--- config.mk ---
export PLATFORM = asap7
export DESIGN_NAME = arbiter
export DESIGN_NICKNAME = d
export VERILOG_FILES = /design/src/rtl/arbiter_pkg.sv /design/src/rtl/arbiter_register.sv /design/src/rtl/arbiter.sv
export SDC_FILE = /design/constraint.sdc
export NUM_CORES = 1
export LEC_CHECK = 0
export BUFFER_PORTS_ARGS = -buffer_cell BUFx2_ASAP7_75t_R
export CAP_MARGIN = 20
export CORE_MARGIN = 1
export CORE_UTILIZATION = 49
export CORNER = BC
export CTS_CLUSTER_SIZE = 40
export DETAILED_ROUTE_END_ITERATION = 8
export PLACE_DENSITY = 0.8
export SLEW_MARGIN = 10
export SYNTH_ARGS = -nofsm -noshare
export SYNTH_HDL_FRONTEND = slang
export SYNTH_SLANG_ARGS = --single-unit
--- constraint.sdc ---
# times in ps, capacitances in fF
create_clock -name clk -period 180 [get_ports clk]
set_input_delay 9 -clock clk [delete_from_list [all_inputs] [get_ports clk]]
set_output_delay 9 -clock clk [all_outputs]
set_load 1 [all_outputs]
--- src/rtl/arbiter_pkg.sv ---
// arbiter_pkg: definitions shared by the arbiter and by the reorder/multiplex
// consumers of its tagged stream.
//   state_t : arbiter FSM encoding (IDLE = 0, GRANT = 1)
//   idx_w   : requester-index width for N requesters (N >= 2)
//   tag_w   : width of a tagged beat {index, data}
package arbiter_pkg;

    typedef enum logic {
        IDLE  = 1'b0,
        GRANT = 1'b1
    } state_t;

    function automatic int idx_w(input int n);
        return $clog2(n);
    endfunction

    // A tagged beat is {index, data} with the index in the upper bits.
    function automatic int tag_w(input int n, input int w);
        return idx_w(n) + w;
    endfunction

endpackage

--- src/rtl/arbiter_register.sv ---
// arbiter_register: one-entry stb/rdy output stage.
//   clk, rst       : clock, async active-low reset
//   s_stb/s_dat    : upstream beat, accepted when s_rdy
//   s_rdy          : ~m_stb | m_rdy (empty, or draining this cycle)
//   m_stb/m_dat    : registered beat, held stable until m_rdy
module arbiter_register #(
    parameter int WIDTH = 1
) (
    input  logic             clk,
    input  logic             rst,
    input  logic             s_stb,
    input  logic [WIDTH-1:0] s_dat,
    output logic             s_rdy,
    output logic             m_stb,
    output logic [WIDTH-1:0] m_dat,
    input  logic             m_rdy
);

    assign s_rdy = ~m_stb | m_rdy;

    always_ff @(posedge clk or negedge rst) begin
        if (!rst) begin
            m_stb <= 1'b0;
            m_dat <= '0;
        end else if (s_stb && s_rdy) begin
            // A load while draining replaces the entry, so m_stb stays high.
            m_stb <= 1'b1;
            m_dat <= s_dat;
        end else if (m_rdy) begin
            m_stb <= 1'b0;
        end
    end

endmodule

--- src/rtl/arbiter.sv ---
// arbiter: round-robin, burst-locking N:1 stb/rdy arbiter with a registered,
// index-tagged output.
//   clk, rst            : clock, async active-low reset
//   s_stb/s_dat/s_lst   : per-requester beat, requester i at s_dat[i*W +: W]
//   s_rdy               : per-requester accept, at most one bit set
//   m_stb/m_dat/m_lst   : registered output beat, m_dat = {index, data}
//   m_rdy               : downstream accept
module arbiter
    import arbiter_pkg::*;
#(
    parameter  int W  = 8,
    parameter  int N  = 2,
    localparam int IW = idx_w(N)
) (
    input  logic            clk,
    input  logic            rst,
    input  logic [N-1:0]    s_stb,
    input  logic [N*W-1:0]  s_dat,
    input  logic [N-1:0]    s_lst,
    output logic [N-1:0]    s_rdy,
    input  logic            m_rdy,
    output logic            m_stb,
    output logic [IW+W-1:0] m_dat,
    output logic            m_lst
);

    state_t        state, state_n;
    logic [IW-1:0] grant, grant_n;
    logic [IW-1:0] ptr, ptr_n;
    logic [IW-1:0] pick;
    logic          found;
    logic          reg_stb, reg_rdy;
    logic [IW+W:0] reg_in, reg_out;

    // Rotating priority: first requester at or after ptr, wrapping at N.
    always_comb begin
        pick  = '0;
        found = 1'b0;
        for (int k = 0; k < N; k++) begin
            if (!found && s_stb[(int'(ptr) + k) % N]) begin
                pick  = IW'((int'(ptr) + k) % N);
                found = 1'b1;
            end
        end
    end

    always_ff @(posedge clk or negedge rst) begin
        if (!rst) begin
            state <= IDLE;
            grant <= '0;
            ptr   <= '0;
        end else begin
            state <= state_n;
            grant <= grant_n;
            ptr   <= ptr_n;
        end
    end

    always_comb begin
        state_n = state;
        grant_n = grant;
        ptr_n   = ptr;
        s_rdy   = '0;
        reg_stb = 1'b0;
        case (state)
            IDLE: begin
                if (found) begin
                    state_n = GRANT;
                    grant_n = pick;
                end
            end
            GRANT: begin
                // The grant is held even if s_stb[grant] drops mid-burst;
                // only the last accepted beat releases it.
                s_rdy[grant] = reg_rdy;
                reg_stb      = s_stb[grant];
                if (s_stb[grant] && reg_rdy && s_lst[grant]) begin
                    state_n = IDLE;
                    ptr_n   = (int'(grant) == N - 1) ? '0 : grant + 1'b1;
                end
            end
            default: state_n = IDLE;
        endcase
    end

    // Register entry is {lst, index, data}.
    assign reg_in = {s_lst[grant], grant, s_dat[int'(grant)*W +: W]};

    arbiter_register #(
        .WIDTH(IW + W + 1)
    ) u_out (
        .clk  (clk),
        .rst  (rst),
        .s_stb(reg_stb),
        .s_dat(reg_in),
        .s_rdy(reg_rdy),
        .m_stb(m_stb),
        .m_dat(reg_out),
        .m_rdy(m_rdy)
    );

    assign m_lst = reg_out[IW+W];
    assign m_dat = reg_out[IW+W-1:0];

endmodule

--- asap7_excerpts/config.mk ---
# Some lines of asap7/config.mk
# A value set with ?= is a default, which the design's own settings replace.
export DONT_USE_CELLS          = *x1p*_ASAP7* *xp*_ASAP7*
export DONT_USE_CELLS          += SDF* ICG*
export PLACE_DENSITY ?= 0.60
export MIN_ROUTING_LAYER       ?= M2
export MIN_CLK_ROUTING_LAYER   ?= M4
export MAX_ROUTING_LAYER       ?= M7
--- asap7_excerpts/tech.lef ---
# Some lines of asap7/lef/asap7_tech_1x_201209.lef
LAYER M2
  TYPE ROUTING ;
  DIRECTION HORIZONTAL ;
  WIDTH 0.018 ;
  PITCH 0.045 0.036 ;
END M2
LAYER M3
  TYPE ROUTING ;
  DIRECTION VERTICAL ;
  PITCH 0.036 ;
  WIDTH 0.018 ;
END M3
LAYER M4
  TYPE ROUTING ;
  DIRECTION HORIZONTAL ;
  PITCH 0.048 ;
  WIDTH 0.024 ;
END M4
LAYER M5
  TYPE ROUTING ;
  DIRECTION VERTICAL ;
  PITCH 0.048 ;
  WIDTH 0.024 ;
END M5
LAYER M6
  TYPE ROUTING ;
  DIRECTION HORIZONTAL ;
  PITCH 0.064 ;
  WIDTH 0.032 ;
END M6
LAYER M7
  TYPE ROUTING ;
  DIRECTION VERTICAL ;
  PITCH 0.064 ;
  WIDTH 0.032 ;
  TYPE ROUTING ;
  DIRECTION VERTICAL ;
END M7
# Some lines of asap7/lef/asap7sc7p5t_28_R_1x_220121a.lef
SITE asap7sc7p5t
  CLASS CORE ;
  SIZE 0.054 BY 0.270 ;
END asap7sc7p5t
--- asap7_excerpts/setRC.tcl ---
# Some lines of asap7/setRC.tcl
# Resistance in kohm and capacitance in fF, per um of wire. Final timing uses extracted values instead.
set_layer_rc -layer M2 -resistance 4.62311E-02 -capacitance 1.84542E-01
set_layer_rc -layer M3 -resistance 3.63251E-02 -capacitance 1.53955E-01
set_layer_rc -layer M4 -resistance 2.03083E-02 -capacitance 1.89434E-01
set_layer_rc -layer M5 -resistance 1.93005E-02 -capacitance 1.71593E-01
set_layer_rc -layer M6 -resistance 1.18619E-02 -capacitance 1.76146E-01
set_layer_rc -layer M7 -resistance 1.25311E-02 -capacitance 1.47030E-01
set_wire_rc -signal -resistance 3.23151E-02 -capacitance 1.73323E-01
set_wire_rc -clock -resistance 5.13971E-02 -capacitance 1.44549E-01
--- asap7_excerpts/cells.lib ---
/* Parts of the Liberty data used for synthesis and timing (excerpt, values as in the source). It
   holds, for a selection of cell families, the type with the most instances after synthesis of run
   1. Some cells of the worst setup path after layout of run 1 are included. Some of that path's
   arcs have their delay table, in full. All files have the units and conditions of the first.
   Everything else is left out. */
/* asap7/lib/NLDM/asap7sc7p5t_AO_RVT_FF_nldm_211120.lib.gz */
library (asap7sc7p5t_AO_RVT_FF_nldm_211120) {
  delay_model : table_lookup;
  capacitive_load_unit (1,ff);
  leakage_power_unit : "1pW";
  time_unit : "1ps";
  voltage_unit : "1V";
  nom_temperature : 0;
  nom_voltage : 0.77;
  operating_conditions (PVT_0P77V_0C) {
    process : 1;
    temperature : 0;
    voltage : 0.77;
  }
  cell (AO21x1_ASAP7_75t_R) {
    area : 0.08748;
    leakage_power () {
      value : 82.0151;
    }
    pin (Y) {
      direction : output;
      function : "(A1 * A2) + (B)";
    }
    pin (A1) {
      direction : input;
      capacitance : 0.620008;
      rise_capacitance : 0.620008;
      fall_capacitance : 0.611597;
    }
    pin (A2) {
      direction : input;
      capacitance : 0.634173;
      rise_capacitance : 0.634173;
      fall_capacitance : 0.634001;
    }
    pin (B) {
      direction : input;
      capacitance : 0.634463;
      rise_capacitance : 0.626818;
      fall_capacitance : 0.634463;
    }
  }
}
/* asap7/lib/NLDM/asap7sc7p5t_INVBUF_RVT_FF_nldm_220122.lib.gz */
library (asap7sc7p5t_INVBUF_RVT_FF_nldm_211120) {
  lu_table_template (delay_template_7x7_x1) {
    variable_1 : input_net_transition;
    variable_2 : total_output_net_capacitance;
  }
  cell (BUFx2_ASAP7_75t_R) {
    area : 0.0729;
    pin (Y) {
      direction : output;
      function : "A";
      timing () {
        related_pin : "A";
        timing_sense : positive_unate;
        timing_type : combinational;
        cell_rise (delay_template_7x7_x1) {
          index_1 ("5, 10, 20, 40, 80, 160, 320");
          index_2 ("1.44, 2.88, 5.76, 11.52, 23.04, 46.08, 92.16");
          values ( \
            "12.833, 15.1458, 19.2469, 27.0069, 42.2618, 72.6543, 133.354", \
            "14.375, 16.6819, 20.7855, 28.5441, 43.7948, 74.1835, 134.892", \
            "17.1077, 19.4002, 23.4934, 31.2509, 46.5124, 76.8973, 137.61", \
            "20.8177, 23.184, 27.2907, 35.1222, 50.3904, 80.7705, 141.482", \
            "25.6039, 28.1015, 32.3042, 40.0777, 55.4388, 85.8452, 146.558", \
            "31.6728, 34.398, 38.8072, 46.5747, 61.8341, 92.0182, 152.527", \
            "38.4882, 41.6179, 46.4592, 54.3858, 69.8277, 100.137, 160.306" \
          );
        }
      }
    }
    pin (A) {
      direction : input;
      capacitance : 0.577042;
      rise_capacitance : 0.577042;
      fall_capacitance : 0.576706;
    }
  }
  cell (INVx1_ASAP7_75t_R) {
    area : 0.04374;
    leakage_power () {
      value : 32.6162;
    }
    pin (Y) {
      direction : output;
      function : "!A";
    }
    pin (A) {
      direction : input;
      capacitance : 0.683716;
      rise_capacitance : 0.683678;
      fall_capacitance : 0.683716;
    }
  }
}
/* asap7/lib/NLDM/asap7sc7p5t_OA_RVT_FF_nldm_211120.lib.gz */
library (asap7sc7p5t_OA_RVT_FF_nldm_211120) {
  cell (OA21x2_ASAP7_75t_R) {
    area : 0.10206;
    leakage_power () {
      value : 118.393;
    }
    pin (Y) {
      direction : output;
      function : "(A1 * B) + (A2 * B)";
    }
    pin (A1) {
      direction : input;
      capacitance : 0.618357;
      rise_capacitance : 0.61012;
      fall_capacitance : 0.618357;
    }
    pin (A2) {
      direction : input;
      capacitance : 0.64849;
      rise_capacitance : 0.64849;
      fall_capacitance : 0.648421;
    }
    pin (B) {
      direction : input;
      capacitance : 0.636321;
      rise_capacitance : 0.636321;
      fall_capacitance : 0.629252;
    }
  }
}
/* asap7/lib/NLDM/asap7sc7p5t_SIMPLE_RVT_FF_nldm_211120.lib.gz */
library (asap7sc7p5t_SIMPLE_RVT_FF_nldm_250407) {
  lu_table_template (delay_template_7x7) {
    variable_1 : input_net_transition;
    variable_2 : total_output_net_capacitance;
  }
  cell (AND2x2_ASAP7_75t_R) {
    area : 0.08748;
    cell_leakage_power : 91.3895;
    leakage_power () {
      value : 91.3895;
    }
    pin (Y) {
      direction : output;
      function : "(A * B)";
      timing () {
        related_pin : "B";
        timing_sense : positive_unate;
        timing_type : combinational;
        cell_rise (delay_template_7x7) {
          index_1 ("5, 10, 20, 40, 80, 160, 320");
          index_2 ("1.44, 2.88, 5.76, 11.52, 23.04, 46.08, 92.16");
          values ( \
            "14.5526, 17.064, 21.3821, 29.3052, 44.6323, 75.0805, 135.871", \
            "16.0074, 18.5079, 22.8394, 30.7643, 46.0984, 76.553, 137.348", \
            "18.674, 21.1732, 25.5252, 33.439, 48.7714, 79.2408, 140.036", \
            "22.2, 24.7497, 29.1523, 37.1895, 52.5519, 83.0027, 143.811", \
            "26.787, 29.3834, 33.8191, 41.8233, 57.2419, 87.7866, 148.593", \
            "32.2677, 35.0826, 39.6322, 47.6557, 62.9111, 93.4601, 154.605", \
            "38.3376, 41.5458, 46.4652, 54.6509, 69.957, 100.328, 161.188" \
          );
        }
      }
    }
    pin (A) {
      direction : input;
      capacitance : 0.565527;
      rise_capacitance : 0.565527;
      fall_capacitance : 0.554236;
    }
    pin (B) {
      direction : input;
      capacitance : 0.577011;
      rise_capacitance : 0.576139;
      fall_capacitance : 0.577011;
    }
  }
}
/* asap7/lib/NLDM/asap7sc7p5t_SEQ_RVT_FF_nldm_220123.lib */
library (asap7sc7p5t_SEQ_RVT_FF_nldm_220123) {
  cell (DFFASRHQNx1_ASAP7_75t_R) {
    area : 0.37908;
    leakage_power () {
      value : 190.671;
    }
    pin (QN) {
      direction : output;
      function : "IQN";
    }
    pin (CLK) {
      direction : input;
      capacitance : 0.503152;
      rise_capacitance : 0.503152;
      fall_capacitance : 0.502958;
    }
    pin (D) {
      direction : input;
      capacitance : 0.623429;
      rise_capacitance : 0.623429;
      fall_capacitance : 0.620511;
    }
    pin (RESETN) {
      direction : input;
      capacitance : 0.802909;
      rise_capacitance : 0.802909;
      fall_capacitance : 0.800303;
    }
    pin (SETN) {
      direction : input;
      capacitance : 1.16446;
      rise_capacitance : 1.16211;
      fall_capacitance : 1.16446;
    }
    ff (IQN,IQNN) {
      clear : "!SETN";
      clocked_on : "CLK";
      next_state : "!D";
      preset : "!RESETN";
    }
  }
}
; Use of the excerpt's cells after synthesis of run 1
[synth_cell_usage]
columns = cell_type, n, area_um2
row1 = AO21x1, 18, 1.575
row2 = DFFASRHQNx1, 14, 5.307
row3 = INVx1, 14, 0.612
row4 = OA21x2, 11, 1.123
row5 = AND2x2, 11, 0.962
row6 = other types (11), 19, 2.085
row7 = all cells, 87, 11.664

; Worst setup path after layout of run 1, arc by arc
; Extracted parasitics: loads include the wires, and delays are computed at the effective capacitance, not at the whole load.
[layout_launch]
kind = reg-to-output
launch_clock_arrival_ps = 30.0
[layout_arcs]
columns = cell_type, arc, edges, input_wire_delay_ps, in_slew_ps, output_load_fF, arc_delay_ps
row1 = DFFASRHQNx1, CLK -> QN, rise -> fall, 0.0, 17.1, 4.09, 54.1
row2 = INVx1, A -> Y, fall -> rise, 0.1, 34.3, 0.68, 10.5
row3 = OA21x2, B -> Y, rise -> rise, 0.0, 12.2, 12.95, 33.9
row4 = AND2x2, B -> Y, rise -> rise, 0.9, 44.0, 0.97, 21.8
row5 = BUFx2, A -> Y, rise -> rise, 0.1, 7.9, 1.22, 13.3
[layout_capture]
t_arrival_ps = 165.0
t_required_ps = 171.0
setup_slack_ps = 6.0

==> metrics.txt, run 1 <==
top-area cell type share of the netlist area 45.5%; syn_area_per_cell 0.134 sq um; CTS tree built; Initial Utilization 52.9%; Initial DRC Count 29; total gr overflow 0; Slew Limit Headroom 86.1%; CP cell instances INVx1 -> OA21x2 -> AND2x2 -> BUFx2; Die H 6.88 um; most common cell after layout, fill and taps aside BUFx2; area leader, netlist DFFASRHQNx1; layer with the highest usage M3; layout cell share with drive strength beyond 1 51.4%; Post-Route WL 249 um; Post-DP HPWL 200 um; n_diodes 0; routed length per instance 1.40 um; Core Region 22.1 sq um; Top Ports 36; Synth cell types 16; Post-route DRC 0; Final Cycle Share 96.7%; Clock Path Buffers 2; via count 982; Yosys warning count 1; Leak 7.66 nW; Final Setup Violations 0; Skew-Pair Late Insertion Delay 30 ps; most frequent cells in the layout BUFx2, AO21x1, INVx1, DFFASRHQNx1, TIEHIx1; Placement Rows 17; crit path capture type output port; peak supply drop 0.0142 V; die area 47.3 sq um; crit path max fanout 15; first-pass GRT wire length 434 um; Critical-path top delay cell DFFASRHQNx1; antenna violation net count after detailed routing 0; # Post-CTS Setup Buffers 0; kind of critical path register to output port; CTS buffer count 3; Die X 6.88 um; number of global-route vias before repair 1061; cell area after synthesis 11.7 sq um; M2 Usage GRT 13.0%; slowest cell delay on critical path 54 ps; Final Hold Fails 0; worst-margin pin slew 44.5 ps; clk sinks 14; Synth Instances 87; Final nets 169; Synth Register Bits 14; delay-heaviest family, CP flip-flops; Worst EP required 171 ps; M3 Resource Use GR 14.1%; GRT Overall Usage 7.00%; RSZ-0062 raised after global routing false; clk slew on worst S/H paths 18 ps; M4 usage 1.89%; Sum Neg Setup Slack 0 ps; Fmax achieved 5.75 GHz; P&R area growth vs syn 39.1%; DRT Pass-1 Iters 3; worst hold path type primary input to async pin; Pwr per Cell Area 46300 nW/um^2; Final Wtd Congestion 0.486; post-route minimum period 174 ps; Area contributors post-synth DFFASRHQNx1, AO21x1, OA21x2; status finished clean; critical path startpoint category register; Final Cell Area 16.2 sq um; Slew Limit Fails 0; Seq/Total Area, Yosys 45.5%; IO Port Bufs 35; clock skew 1.74 ps; Max Cap Violations 0; Root Driver BUFx2; CP arrival 165 ps; Post-DP Area 15.4 sq um; pin count of the biggest net entering global routing 16; CP Buf/Inv Count 2; H-tree depth 1; vias per std cell 5.52
## cells by family (layout without fill, tap and decap cells)
| kind of cell | Yosys count | after routing | synth area share, % |
|---|---|---|---|
| AO/OA/AOI/OAI | 36 | 36 | 30.3 |
| buffers and inverters | 19 | 63 | 11.0 |
| flip-flops | 14 | 14 | 45.5 |
| other | 1 | 14 | 0.375 |
| AND/OR/NAND/NOR | 17 | 17 | 12.9 |
## power breakdown
group / internal (W) / switching, W / total, W
Combinational: 0.000246 / 0.000204 / 0.000451
Clock: 0.0000226 / 0.0000348 / 0.0000575
Sequential: 0.000210 / 0.0000330 / 0.000244
## stage by stage
stage          hold WS, ps  std cells  worst slack, ps  power, W  util (%)
3_3_place_gp          13.4        167             10.0  0.000685      69.7
3_5_place_dp          13.4        167             5.17  0.000692      69.7
6_report              3.10        178             5.96  0.000752      73.6
4_1_cts               3.86        178             1.45  0.000751      73.3
2_1_floorplan        -7.90        100             31.3  0.000616         -
5_1_grt               3.20        178             1.12  0.000779      73.6
## cell type report
type	count	area, sq um
clock buffer	3	0.219
fill	131	5.83
inverter	14	0.612
multi-input combinational	53	5.09
sequential	14	5.31
tap	34	0.991
tie	14	0.612
timing repair buffer	46	3.40
## Yosys cell counts (all sizes together)
cell       count
AO21          19
DFFASRHQN     14
INV           14
AND2          11
OA21          11
BUF            5
NAND2          4
AOI21          2
OAI21          2
AND3           1
AO32           1
NOR2           1
OAI22          1
TIEHI          1
## flip-flops by register name, indices dropped and copies added (netlist names)
signal and cells:
grant 1, ptr 1, state 1, u_out.m_dat 10
u_out.m_stb 1
## routing by layer
layer | routed length, um | part of all wire, %
M7 | 0 | 0
M6 | 0 | 0
M5 | 27 | 11
M4 | 24 | 9.6
M3 | 122 | 49
M2 | 75 | 30
## path summary, 6_finish.rpt
kind,start,endpoint,slack [ps],depth (start not counted)
min in group clk,s_dat[13],u_out.m_dat[5],4,3
worst min-delay path,rst,grant,3,3
worst min register to register,ptr,ptr,41,1
worst max-delay path,state,s_rdy[0],6,4
worst max register to register,grant,u_out.m_dat[9],14,4
max in group asynchronous,rst,u_out.m_dat[4],165,3
## tightest hold or removal path, cell delays in order
cell and delay [ps]:
BUFx2 10, BUFx2 12, BUFx2 26
## what timing repair did
action                     CTS  global route
hold endpoints to repair    18             0
setup endpoints to repair    0             9
gates resized for setup      0             1
hold buffers                 8             0
No activity file was read; power rests on OpenSTA's default activity.
==> run 2: changes to the inputs <==
CORE_MARGIN = not set   (was 1)
CORE_UTILIZATION = 50   (was 49)
SYNTH_HIERARCHICAL = 1   (was not set)
SYNTH_MINIMUM_KEEP_SIZE = 0   (was not set)
==> metrics.txt, run 2 <==
Die H 7.02 um (+2.1%); M2 WL 86 um (+15%); Final Cycle Share 93.7% (-3.0 points); Final Cell Area 17.1 sq um (+5.5%); via count 990 (+0.81%); Seq/Total Area, Yosys 42.1% (-3.4 points); Post-Route WL 259 um (+4.0%); critical path startpoint category register; Final Wtd Congestion 0.484 (-0.31%); Core Region 24.1 sq um (+9.5%); syn_area_per_cell 0.134 sq um (about the same); IO Port Bufs 35 (unchanged); P&R area growth vs syn 35.9%; antenna violation net count after detailed routing 0 (unchanged); status finished clean; R2R setup slack 14 ps (about the same); most common cell after layout, fill and taps aside BUFx2; crit path capture type output port; CP Buf/Inv Count 4 (+2); register area 5.31 sq um (unchanged); Post-DP HPWL 206 um (+2.9%); Worst R2R Path Depth 7 (+3); Area contributors post-synth DFFASRHQNx1, OA211x2, AO21x2; kind of critical path register to output port; Final Setup Violations 0 (unchanged); RR Startpoint grant; fillers 149 (+14%); delay-heaviest family, CP buffers and inverters; vias per std cell 5.41 (-1.9%); Final Hold Fails 0 (unchanged); most frequent cell after synthesis INVx1; cell area after synthesis 12.6 sq um (+8.0%); first-pass GRT wire length 438 um (+0.92%); hold path start s_lst[1]; M3 wire length 129 um (+5.7%); Synth Register Bits 14 (unchanged); Worst EP required 171 ps (about the same); Post-synth top cells INVx1, DFFASRHQNx1, AND2x2, OA211x2; peak supply drop 0.0149 V (+4.8%); Synth cell types 23 (+7); Synth Flop Type DFFASRHQNx1; area leader, netlist DFFASRHQNx1; Max Cap Violations 0 (unchanged); RSZ-0062 raised after global routing false; CP arrival 160 ps (-5 ps); Top Ports 36 (unchanged); die area 49.3 sq um (+4.1%); crit path max fanout 12 (-3); Skew-Pair Late Insertion Delay 30 ps (about the same); Die X 7.02 um (+2.1%); largest reg by FF count u_out/m_dat; Slew Limit Headroom 83.8% (-2.2 points); Yosys warning count 33 (+32); Post-route DRC 0 (unchanged); M4 WL 22 um (-8.3%); Final nets 172 (+1.8%); Initial DRC Count 24 (-17%); FFs w/ async S/R, synth 100% (unchanged); routed length per instance 1.42 um (+1.2%); CTS tree built; H-tree depth 1 (unchanged); Synth Instances 94 (+8.0%); most frequent cells in the layout BUFx2, INVx1, DFFASRHQNx1, TIEHIx1; layout cell share with drive strength beyond 1 55.8% (+4.4 points); Sum Neg Setup Slack 0 ps (unchanged); top-area cell type share of the netlist area 42.1% (-3.4 points); worst hold path type primary input to register; slowest cell delay on critical path 47 ps (-8 ps); Leak 8.41 nW (+9.8%); Hold Crit Depth 3; WHS Endpoint state; clock skew 2.25 ps (+0.511 ps); pin count of the biggest net entering global routing 15 (-1); n_diodes 0 (unchanged); clk sinks 14 (unchanged); Root Driver BUFx2; Pwr per Cell Area 42900 nW/um^2 (-7.3%); number of flip-flops under the largest register name 10 (unchanged); post-route minimum period 169 ps (-5.46 ps); Critical-path top delay cell DFFASRHQNx1; Initial Utilization 52.2% (-0.70 points); Critical R2R Capture u_out/m_dat[9]; worst-margin pin slew 51.7 ps (+7.19 ps); Post-Place Worst Slack 7.34 ps (+2.16 ps); Placement Rows 18 (+1); Slew Limit Fails 0 (unchanged); GRT Overall Usage 6.86% (-0.14 points); DRT Pass-1 Iters 3 (unchanged); CP cell instances BUFx6f -> INVx3 -> BUFx3 -> AND3x1 -> BUFx2; Clock Path Buffers 2 (unchanged); Post-DP Area 16.4 sq um (+6.7%); clk slew on worst S/H paths 17 ps (about the same); number of global-route vias before repair 1102 (+3.9%); Multi-input gate area 5.83 sq um (+15%); Fmax achieved 5.93 GHz (+3.2%); total gr overflow 0 (unchanged); Setup WS post-layout 11.4 ps (+5.46 ps); Levels on crit path 5 (+1); CTS buffer count 3 (unchanged)
## run 2: worst reg2reg max path: stages (launching register included)
cell and delay (ps):
DFFASRHQNx1 46, BUFx6f 19, INVx3 7, AOI21x1 15
NOR2x2 19, OAI21x1 13, BUFx6f 17, AO21x2 17
## run 2: layer usage
metal,track usage (%),share of wire (%),vias to the layer above
M1,-,-,405
M3,14.4,50,48
M7,0,0,-
M6,0,0,0
M4,3.37,8.5,21
M5,3.01,7.7,0
M2,12.9,33,516
## run 2: cell type report
class	count	area share, %
Multi-Input combinational cell	56	34.1
Sequential cell	14	31.0
Timing Repair Buffer	43	19.3
Tap cell	36	6.13
Inverter	17	4.60
Tie cell	14	3.58
Clock buffer	3	1.28
## run 2: power by group
| part | switching (W) | internal [W] | total (W) | leakage (nW) |
|---|---|---|---|---|
| Clock | 0.0000359 | 0.0000227 | 0.0000586 | 0.130 |
| Combinational | 0.000201 | 0.000251 | 0.000452 | 6.67 |
| Sequential | 0.0000285 | 0.000196 | 0.000224 | 1.61 |
| Total | 0.000266 | 0.000469 | 0.000735 | 8.41 |
## run 2: worst max-delay path by stage
| stage | to | slack [ps] | startpoint |
|---|---|---|---|
| 2_1_floorplan | u_out/m_dat[0] | 12 | grant |
| 3_3_place_gp | u_out/m_dat[1] | 11 | grant |
| 3_5_place_dp | u_out/m_dat[3] | 7 | grant |
| 4_1_cts | u_out/m_dat[3] | 4 | grant |
| 5_1_grt | s_rdy[1] | 6 | grant |
| 6_report | s_rdy[1] | 11 | grant |
## run 2: kinds of logic (layout without fill, tap and decap cells)
group | Yosys count | in the layout | synth area share, %
compound gates | 35 | 35 | 31.1
buf+inv | 22 | 63 | 11.3
flops | 14 | 14 | 42.1
other cells | 2 | 14 | 0.694
simple gates | 21 | 21 | 14.7
## run 2: repair_timing
| item | in CTS | in global routing |
|---|---|---|
| endpoints found under the setup margin | 0 | 9 |
| resized for setup | 0 | 1 |
| hold endpoints to repair | 15 | 0 |
| setup buffers | 0 | 1 |
| hold buffers | 4 | 0 |
## run 2: per-stage QoR
step                      hold slack (ps)  util (%)  instances  total power (W)
after detailed placement             13.7      67.9        175         0.000660
after CTS                            1.67      70.0        182         0.000725
after global placement               13.4      67.9        175         0.000654
after floorplan                     -7.90         -        106         0.000576
after global routing                 2.24      70.9        183         0.000767
final                                2.79      70.9        183         0.000735
==> run 3: changes to the inputs <==
clock period = 170 ps   (was 180 ps; I/O delays follow)
==> metrics.txt, run 3 (synthesis gave the netlist of run 2 again) <==
P&R area growth vs syn 41.6%; largest reg by FF count u_out/m_dat; Worst EP required 198 ps (+27 ps); Slew Limit Headroom 85.7% (+1.9 points); CTS buffer count 3 (unchanged); kind of critical path register to register; clock power share 10.8% (+2.8 points); Max Cap Violations 0 (unchanged); Initial DRC Count 29 (+21%); M4 WL 29 um (+32%); most frequent cells in the layout BUFx2, INVx1, DFFASRHQNx1, TIEHIx1; Clock Path Buffers 2 (unchanged); crit path max fanout 13 (+1); Root Driver BUFx2; DRT Pass-1 Iters 4 (+1); Initial Utilization 52.2% (unchanged); Die H 7.02 um (unchanged); n_diodes 0 (unchanged); CTS tree built; Fmax achieved 5.97 GHz; worst-margin pin slew 45.6 ps (-6.10 ps); Setup WS post-layout 2.48 ps (-8.94 ps); Leak 8.91 nW (+5.9%); clk sinks 14 (unchanged); via count 1087 (+9.8%); GRT Overall Usage 7.15% (+0.30 points); Cells after DPL 178 (+1.7%); Top Ports 36 (unchanged); H-tree depth 1 (unchanged); CP arrival 196 ps (+36 ps); total gr overflow 0 (unchanged); clk slew on worst S/H paths 19 ps (+2 ps); Post-DP HPWL 207 um (+0.53%); combinational share of power 61.6% (about the same); peak supply drop 0.0179 V (+20%); Post-route DRC 0 (unchanged); Final Wtd Congestion 0.491 (+1.4%); critical path startpoint category register; IO Port Bufs 35 (unchanged); layout cell share with drive strength beyond 1 57.1% (+1.4 points); status finished clean; Sum Neg Setup Slack 0 ps (unchanged); most common cell after layout, fill and taps aside BUFx2; crit path capture type register; Final Cycle Share 98.5%; Die X 7.02 um (unchanged); worst hold path type primary input to async pin; vias per std cell 5.72 (+5.8%); die area 49.3 sq um (unchanged); Slew Limit Fails 0 (unchanged); number of flip-flops under the largest register name 10 (unchanged); post-route minimum period 168 ps; Post-Place Worst Slack -0.590 ps (-7.93 ps); switching share of power 35.6% (-0.58 points); Placement Rows 18 (unchanged); clock skew 2.07 ps (-0.185 ps); Final nets 178 (+3.5%); Skew-Pair Late Insertion Delay 31 ps (about the same); routed length per instance 1.45 um (+2.3%); Internal 0.000544 W (+16%); pin count of the biggest net entering global routing 15 (unchanged); Post-Route WL 275 um (+6.2%); fillers 136 (-8.7%); number of global-route vias before repair 1117 (+1.4%); Core Region 24.1 sq um (unchanged); Layout Cells excl Fill 190 (+3.8%); first-pass GRT wire length 449 um (+2.5%); Final Setup Violations 0 (unchanged); M2 WL 84 um (-2.3%); Final Hold Fails 0 (unchanged); Switch Pwr 0.000301 W (+13%); Sequential Power Share 27.6% (-2.9 points); M3 wire length 141 um (+9.3%); antenna violation net count after detailed routing 0 (unchanged); Pwr per Cell Area 47400 nW/um^2 (+10%)
==> run 3: changes by cell type in the layout (fill, tap and decap cells not counted), sizes merged <==
cell   before  now
BUF        46   52
OAI21       1    2
==> run 3: final timing paths <==
| path | from | endpoint | slack, ps | depth (start not counted) |
|---|---|---|---|---|
| max | grant | u_out/m_dat[3] | 2 | 6 |
| min | rst | u_out/m_dat[5] | 2 | 3 |
| max reg2reg | grant | u_out/m_dat[3] | 2 | 6 |
| min reg2reg | u_out/m_dat[5] | u_out/m_dat[5] | 48 | 2 |
| max in group asynchronous | rst | u_out/m_dat[1] | 157 | 3 |
| min in group clk | s_lst[0] | ptr | 4 | 3 |
==> run 3: final cells by class <==
cell class | instances | area [sq um] | area share (%)
timing repair buffer | 48 | 3.73 | 20.9
clock buffer | 4 | 0.394 | 2.21
inverter | 17 | 0.787 | 4.42
tap | 36 | 1.05 | 5.89
multi-input combinational | 57 | 5.95 | 33.4
sequential | 14 | 5.31 | 29.8
tie | 14 | 0.612 | 3.43
==> run 3: worst max-delay path, cell delays in order (launching register included) <==
cell	delay, ps
DFFASRHQNx1	50
BUFx6f	17
INVx3	6
AOI21x1	14
NOR2x2	21
OA211x2	35
AO21x2	18
==> run 3: timing repair <==
item,in CTS,in global routing
pin swaps,0,2
resized for setup,1,2
endpoints found under the hold margin,16,0
hold buffers,5,0
setup buffers,0,2
gates cloned,1,0
endpoints found under the setup margin,9,5
==> run 3: metal layers <==
layer / share of wire, % / vias up / GRT usage, %
M7: 0 / - / 0
M6: 0 / 0 / 0
M5: 6.9 / 0 / 3.79
M4: 11 / 23 / 3.37
M3: 51 / 77 / 15.0
M2: 31 / 567 / 13.0
M1: - / 420 / -
==> run 3: power groups by stage <==
stage	Clock [W]	Sequential, W	Combinational (W)
2_1_floorplan	0	0.000244	0.000366
3_3_place_gp	0	0.000235	0.000474
3_5_place_dp	0	0.000236	0.000480
4_1_cts	0.0000928	0.000234	0.000500
5_1_grt	0.0000970	0.000237	0.000543
6_report	0.0000915	0.000233	0.000520
==> run 3: metrics by stage <==
stage                     cell area, sq um  hold slack [ps]  total power, W  util (%)
after floorplan                       13.1            -8.40        0.000610         -
after global placement                16.7             13.0        0.000709      69.0
after detailed placement              16.7             13.1        0.000716      69.0
after CTS                             17.6             2.11        0.000826      72.9
after global routing                  17.8             1.78        0.000877      73.9
final                                 17.8             2.22        0.000845      73.9
